## src/rtl/conv3x3_stream.sv

```systemverilog
// conv3x3_stream: streaming 3x3 "valid" convolution over an IMG_W x IMG_H frame.
// Two line buffers feed a 3x3 window; a signed runtime kernel drives a 9-tap MAC.
module conv3x3_stream #(
    parameter int IMG_W  = 8,
    parameter int IMG_H  = 8,
    parameter int DATA_W = 8,
    parameter int ACC_W  = 20
) (
    input  logic                     clk,
    input  logic                     reset,
    input  logic                     k_we,
    input  logic [3:0]               k_addr,
    input  logic signed [DATA_W-1:0] k_data,
    input  logic                     pix_valid,
    input  logic [DATA_W-1:0]        pix_data,
    output logic                     pix_ready,
    output logic                     out_valid,
    output logic signed [ACC_W-1:0]  out_data,
    output logic                     out_last,
    input  logic                     out_ready,
    output logic                     busy,
    output logic                     frame_done
);

    localparam int CW = (IMG_W > 1) ? $clog2(IMG_W) : 1;
    localparam int RW = (IMG_H > 1) ? $clog2(IMG_H) : 1;
    localparam int PW = 2 * DATA_W + 1;

    typedef enum logic {
        IDLE,
        RUN
    } state_e;

    state_e                   state_q;
    logic                     busy_q;
    logic                     frame_done_q;
    logic                     out_valid_q;
    logic                     out_last_q;
    logic signed [ACC_W-1:0]  out_data_q;

    logic signed [DATA_W-1:0] k_q   [9];
    logic signed [DATA_W-1:0] k_d   [9];
    logic [DATA_W-1:0]        lb0_q [IMG_W];
    logic [DATA_W-1:0]        lb1_q [IMG_W];
    logic [DATA_W-1:0]        win_q [3][3];
    logic [DATA_W-1:0]        win_d [3][3];
    logic [CW-1:0]            col_q;
    logic [CW-1:0]            col_d;
    logic [RW-1:0]            row_q;
    logic [RW-1:0]            row_d;
    logic signed [PW-1:0]     prod  [9];
    logic signed [ACC_W-1:0]  acc;

    logic accept;
    logic produce;
    logic col_end;
    logic row_end;
    logic last_hs;

    assign pix_ready = !out_valid_q || out_ready;
    assign accept    = pix_valid && pix_ready;
    assign col_end   = (col_q == CW'(IMG_W - 1));
    assign row_end   = (row_q == RW'(IMG_H - 1));
    assign produce   = accept && (row_q >= RW'(2)) && (col_q >= CW'(2));
    assign last_hs   = out_valid_q && out_ready && out_last_q;

    always_comb begin
        col_d = col_q;
        row_d = row_q;
        if (accept) begin
            if (col_end) begin
                col_d = '0;
                row_d = row_end ? '0 : row_q + RW'(1);
            end else begin
                col_d = col_q + CW'(1);
            end
        end
    end

    // A write landing with the first pixel of a frame must already apply.
    always_comb begin
        for (int i = 0; i < 9; i++) begin
            k_d[i] = k_q[i];
            if (k_we && !busy_q && (k_addr == 4'(i)))
                k_d[i] = k_data;
        end
    end

    always_comb begin
        for (int r = 0; r < 3; r++) begin
            win_d[r][0] = win_q[r][1];
            win_d[r][1] = win_q[r][2];
        end
        win_d[0][2] = lb1_q[col_q];
        win_d[1][2] = lb0_q[col_q];
        win_d[2][2] = pix_data;
    end

    always_comb begin
        acc = '0;
        for (int i = 0; i < 9; i++) begin
            prod[i] = PW'($signed({1'b0, win_d[i / 3][i % 3]})) * PW'(k_d[i]);
            acc     = acc + ACC_W'(prod[i]);
        end
    end

    always_ff @(posedge clk or negedge reset) begin
        if (!reset) begin
            col_q <= '0;
            row_q <= '0;
            for (int i = 0; i < 9; i++)
                k_q[i] <= '0;
            for (int i = 0; i < IMG_W; i++) begin
                lb0_q[i] <= '0;
                lb1_q[i] <= '0;
            end
            for (int r = 0; r < 3; r++)
                for (int c = 0; c < 3; c++)
                    win_q[r][c] <= '0;
        end else begin
            for (int i = 0; i < 9; i++)
                k_q[i] <= k_d[i];
            if (accept) begin
                col_q        <= col_d;
                row_q        <= row_d;
                lb1_q[col_q] <= lb0_q[col_q];
                lb0_q[col_q] <= pix_data;
                win_q        <= win_d;
            end
        end
    end

    always_ff @(posedge clk or negedge reset) begin
        if (!reset) begin
            out_valid_q <= 1'b0;
            out_data_q  <= '0;
            out_last_q  <= 1'b0;
        end else if (produce) begin
            out_valid_q <= 1'b1;
            out_data_q  <= acc;
            out_last_q  <= row_end && col_end;
        end else if (out_ready) begin
            out_valid_q <= 1'b0;
            out_last_q  <= 1'b0;
        end
    end

    // Back-to-back frames: a new accept on the final handshake keeps RUN.
    always_ff @(posedge clk or negedge reset) begin
        if (!reset) begin
            state_q      <= IDLE;
            busy_q       <= 1'b0;
            frame_done_q <= 1'b0;
        end else begin
            frame_done_q <= last_hs;
            case (state_q)
                IDLE: begin
                    if (accept) begin
                        state_q <= RUN;
                        busy_q  <= 1'b1;
                    end
                end
                RUN: begin
                    if (last_hs && !accept) begin
                        state_q <= IDLE;
                        busy_q  <= 1'b0;
                    end
                end
                default: begin
                    state_q <= IDLE;
                    busy_q  <= 1'b0;
                end
            endcase
        end
    end

    assign out_valid  = out_valid_q;
    assign out_data   = out_data_q;
    assign out_last   = out_last_q;
    assign busy       = busy_q;
    assign frame_done = frame_done_q;

endmodule

```

## config.mk

```make
export PLATFORM = ihp-sg13g2
export DESIGN_NAME = conv3x3_stream
export DESIGN_NICKNAME = d
export VERILOG_FILES = /design/src/rtl/conv3x3_stream.sv
export SDC_FILE = /design/constraint.sdc
export NUM_CORES = 2
export LEC_CHECK = 0
export BUFFER_PORTS_ARGS = -buffer_cell sg13g2_buf_2
export CAP_MARGIN = 5
export CORE_MARGIN = 20
export CORE_UTILIZATION = 65
export CTS_CLUSTER_SIZE = 4
export DETAILED_ROUTE_END_ITERATION = 8
export GPL_TIMING_DRIVEN = 0
export PLACE_DENSITY = 0.86
export SYNTH_ARGS = -nofsm -noshare
export SYNTH_HDL_FRONTEND = slang
export SYNTH_SLANG_ARGS = --single-unit
export TNS_END_PERCENT = 100
```

## constraint.sdc

```tcl
create_clock -name clk -period 9.6 [get_ports clk]
set_input_delay 0 -clock clk [delete_from_list [all_inputs] [get_ports clk]]
set_output_delay 0 -clock clk [all_outputs]
set_load 0.01 [all_outputs]
```

Word-level counts from Yosys, hierarchy flattened
Cells that the tools add are included.
{ "word_totals": {"mem_bits_rw": 0, "latch_bits": 0, "in_bits": 25, "output_inout_bits": 25, "n_memories": 0, "rom_bits": 0, "regBits": 279} }
{ "classes": {"reduce_logical": 26, "div": 0, "bitwise": 2, "order_cmp": 4, "eq_ne": 12, "n_addsub": 10, "n_mux": 30, "mul": 9, "shift": 0} }
{ "ops": {"columns": ["cell", "count"], "rows": [
  ["9-bit by 8-bit multiplier with 17-bit output", 9],
  ["64-bit bitwise mux", 2],
  ["8-bit two-way mux", 14],
  ["20-bit by 17-bit adder with 20-bit output", 5],
  ["8-bit binary-select mux with 3-bit select", 2],
  ["8-bit demux with 3-bit select", 1],
  ["19-bit by 17-bit adder with 20-bit output", 1],
  ["18-bit by 17-bit adder with 19-bit output", 1],
  ["17-bit by 17-bit adder with 18-bit output", 1],
  ["1-bit logical AND", 18],
  ["4-bit by 3-bit == test with 1-bit output, second input constant", 4],
  ["4-bit by 2-bit == test with 1-bit output, second input constant", 2],
  ["1-bit two-way mux", 7],
  ["3-bit by 1-bit adder with 3-bit output, second input constant", 2],
  ["3-bit == test, second input constant", 2],
  ["3-bit by 2-bit >= comparator with 1-bit output, second input constant", 2],
  ["3-bit two-way mux", 2],
  ["4-bit by 1-bit == test with 1-bit output, second input constant", 1],
  ["4-bit == test, second input constant", 1],
  ["4-bit >= comparator, second input constant", 1],
  ["4-bit logical NOT", 1],
  ["4-bit by 1-bit less-than comparator with 1-bit output, second input constant", 1],
  ["3-bit inverter with 4-bit output", 1],
  ["1-bit one-hot mux with 2 select lines", 2],
  ["other kinds (7)", 10]
]} }

Depth between registers and ports, before layout
{ "depth": {"ltp_word": 13, "mapped_depth": 45, "ltp_nobuf": 32} }

Worst setup path after synthesis
Ideal clock, no wire load.
{ "synth_timing": {"path_type": "reg2reg", "start": "register busy_q, in the netlist busy", "end": "register out_data_q[17], in the netlist out_data[17]", "path_stages_with_launch": 42, "slack_ns": 4.812, "n_path_buf": 10, "setup_time_ns": 0.138, "t_arrival_ns": 4.649, "cell_sequence": "dfrbpq_1 buf_8 nor2b_2 buf_8 buf_8 and4_1 buf_4 buf_8 mux2_1 buf_2 buf_2 inv_1 buf_4 a21oi_1 a221oi_1 o21ai_1 xnor2_1 a21o_1 [6 not listed] o21ai_1 nor2b_1 xnor2_1 buf_2 xnor2_1 xnor2_1 xnor2_1 xor2_1 xnor2_1 nor2_2 o21ai_1 nand4_1 a21o_1 a21o_2 a21oi_2 nor3_1 or2_1 a221oi_1"} }
{ "synth_lines": {"columns": ["element", "line", "rtl"], "rows": [
  ["start: declaration", "35", "logic busy_q;"],
  ["start signal: assignment", "152", "busy_q <= 1'b0;"],
  ["start signal: assignment", "160", "busy_q <= 1'b1;"],
  ["start signal: assignment", "166", "busy_q <= 1'b0;"],
  ["end signal: assignment", "136", "out_data_q <= '0;"],
  ["end signal: assignment", "140", "out_data_q <= acc;"],
  ["end: declaration", "39", "logic signed [ACC_W-1:0] out_data_q;"]
]} }

==> run_results.csv <==
group,metric,value,unit
run_status,outcome,"complete, but fails checks",
clock_tree,cts_repair_resize_count,0,
synthesis,synth_commonest_cells,"1065 x nand2_1, 778 x xnor2_1, 690 x o21ai_1",
sta,fin_setup_tns,0,ps
grt,grt.metal3_usage,32.2,%
sta,post-route-period-util,78.4,%
setup_path,endpoint_kind,"flip-flop",
grt,gr-usage-metal2,45.8,%
layout,syn_to_final_growth,9.10,%
clock_tree,numClockSinks,279,
die,die_width,399,um
clock_tree,clk_pin_slew,20,ps
sta,slew_headroom,69.7,%
die,die_h,399,um
synthesis,avgSynthCellArea,11.8,um2
clock_tree,htree_levels,4,
die,core_area,0.127,mm2
setup_path,critical_path_class,"reg -> reg",
placement,place.port_buffers,31,
synthesis,synthCells,7120,
layout,antennaDiodeCount,0,
sta,hold_viol_final,0,
setup_path,crit_path_max_incr_delay,340,ps
synthesis,synth_most_common_cell,"nand2_1",
setup_path,worstPathArrival,7730,ps
sta,setup_viol,0,
clock_tree,cts_tree,"done",
die,start_util,65.8,%
die,die_area,0.159,mm2
grt,grt_use_metal4,7.65,%
detailed_routing,drt_wl_total,268,mm
setup_path,critPathBufInv,15,
grt,grt_overflow_total,0,
synthesis,synth_area,0.0838,mm2
setup_path,slowest_stage,"and4_1",
setup_path,path_max_fanout,8,
sta,fin_skew,21.7,ps
clock_tree,cts_root_buffer,"buf_16",
synthesis,ys_ff_latch,279,
synthesis,syn_nets,7145,
detailed_routing,drtAntennaViolNets,0,
synthesis,synth_area_leaders,"dfrbpq_1 16%, xnor2_1 13%, nand2_1 9.2%",
sta,max_freq,133,MHz
detailed_routing,drt-vias-per-instance,7.29,
die,tap_cells,0,
sta,worstMarginPinSlew,760,ps
setup_path,path_common_cell,"xnor2_1",
grt,grt_usage,21.2,%
setup_path,cp_top_family,"buffers and inverters",
detailed_routing,vias,55800,
grt,grt_max_degree,17,
detailed_routing,wl_per_cell,35.0,um
worst_hold_path,hold_class,"in -> reg",
sta,drv_slew,0,
synthesis,synth_top_cell_area_share,16.3,%
sta,drv_fanout,1,
clock_tree,clk_path_buf_depth,3,
sta,rsz0062_at_grt,"false",
layout,nNetsFinal,7667,
clock_tree,worstSkewPairLatency,340,ps
flow_run,drv_cap,0,
synthesis,synth-warning-count,1,
synthesis,yosys.area.top_type,"dfrbpq_1",
sta,period_minus_slack,7530,ps
synthesis,ys_seq_area_share,16.3,%
placement,place_congestion,0.597,
run_status,violations,"fanout limit",
synthesis,ys.flop_type,"dfrbpq_1",
detailed_routing,drtIter0Drc,6531,
grt,antenna_found_initial,0,
setup_path,critPathLaunchType,"flip-flop",
die,io_pins,50,
grt,top_usage_layer,"Metal2",
placement,dp_hpwl,219,mm
detailed_routing,dr.pass1.iters,5,
grt,grt_pass1_wl,383,mm
die,rows,94,
clock_tree,cts_buffers,87,
synthesis,ys_types,44,
grt,grt_pass1_vias,49700,
detailed_routing,drc,0,
setup_path,cp.required,9800,ps
layout,layout-drive-gt1-share,6.57,%
## final timing paths
check	start	endpoint	slack [ps]	cells after the start
setup / recovery	busy$_DFFE_PN0P_	out_data[19]$_DFFE_PN0P_	2070	45
hold / removal	k_data[0]	k_q[16]$_DFF_PN0_	160	4
setup reg to reg	busy$_DFFE_PN0P_	out_data[19]$_DFFE_PN0P_	2070	45
hold reg to reg	out_data[15]$_DFFE_PN0P_	out_data[15]$_DFFE_PN0P_	280	2
max in group asynchronous	reset	lb0_q[36]$_DFFE_PN0P_	8210	6
min in group asynchronous	reset	k_q[71]$_DFF_PN0_	200	2
## metrics by stage
| stage | hold slack [ps] | setup WS (ps) | cell area [um2] | cells | utilization (%) |
|---|---|---|---|---|---|
| floorplan | 97.0 | 4810 | 83800 | 7120 | - |
| global placement | 185 | 3190 | 84100 | 7151 | 66.0 |
| detailed placement | 198 | 2310 | 87000 | 7551 | 68.3 |
| CTS | 79.5 | 2260 | 91400 | 7651 | 71.8 |
| global route | 101 | 1630 | 91400 | 7651 | 71.8 |
| finish | 160 | 2070 | 91400 | 7651 | 71.8 |
## tightest hold or removal path: stages
cell and delay (ps):
buf_2 110, mux2_1 130, buf_4 100, buf_2 110
## cells by family (layout without fill, tap and decap cells)
group           Yosys count  after routing  share of synthesized area, %
simple gates           2849           2849                          29.0
flops                   279            279                          16.3
xor+xnor               1076           1076                          18.6
mux                     230            230                          5.24
compound gates         1657           1657                          20.0
buf+inv                1029           1560                          10.8
## sequential cells by signal, summed over array words and instances, names as in the netlist
register	count
frame_done	1
busy	1
out_valid	1
out_last	1
lb1_q	64
state_q	1
out_data	20
win_d	48
row_q	3
k_q	72
lb0_q	64
col_q	3
## final cells by class
type	instances	area [um2]
fill	6201	36000
sequential	279	13700
inverter	192	1200
buffer	837	7840
timing repair buffer	433	3220
multi-input combinational	5812	61100
clock buffer	97	4400
clock inverter	1	5.44
## cell usage in the layout (no fill, tap or decap), types with 4 or more instances in the layout
cell type	n
nand3_1	189
a22oi_1	164
or4_1	14
nor2_1	555
or2_1	110
buf_4	83
inv_1	157
a221oi_1	137
buf_8	51
nand2_1	1065
nand4_1	104
nor4_2	7
inv_2	20
and3_2	5
a21o_1	176
nor3_2	5
nand3b_1	27
dfrbpq_1	279
xor2_1	298
and4_1	44
nor4_1	43
nor3_1	146
mux2_1	218
buf_1	942
o21ai_1	690
a21oi_2	15
buf_2	191
nand2b_1	114
inv_4	12
or3_1	86
buf_16	98
nor2b_1	92
and3_1	55
xnor2_1	778
a21oi_1	474
mux4_1	11
and2_1	178
inv_8	4
## layer usage
layer	share of wire, %	wire, um	vias to the layer above
Metal4	19	50100	477
Metal2	38	101000	25000
Metal1	-	-	25200
Metal3	41	110000	5157
Metal5	2.5	6610	-
## repair_timing
action / CTS / global route
setup buffers: 0 / 0
endpoints found under the hold margin: 5 / 0
hold buffers: 2 / 0
Power is left out: the tool's default activity adds up to more than one toggle a clock period on the data nets, which glitch-free logic cannot reach.
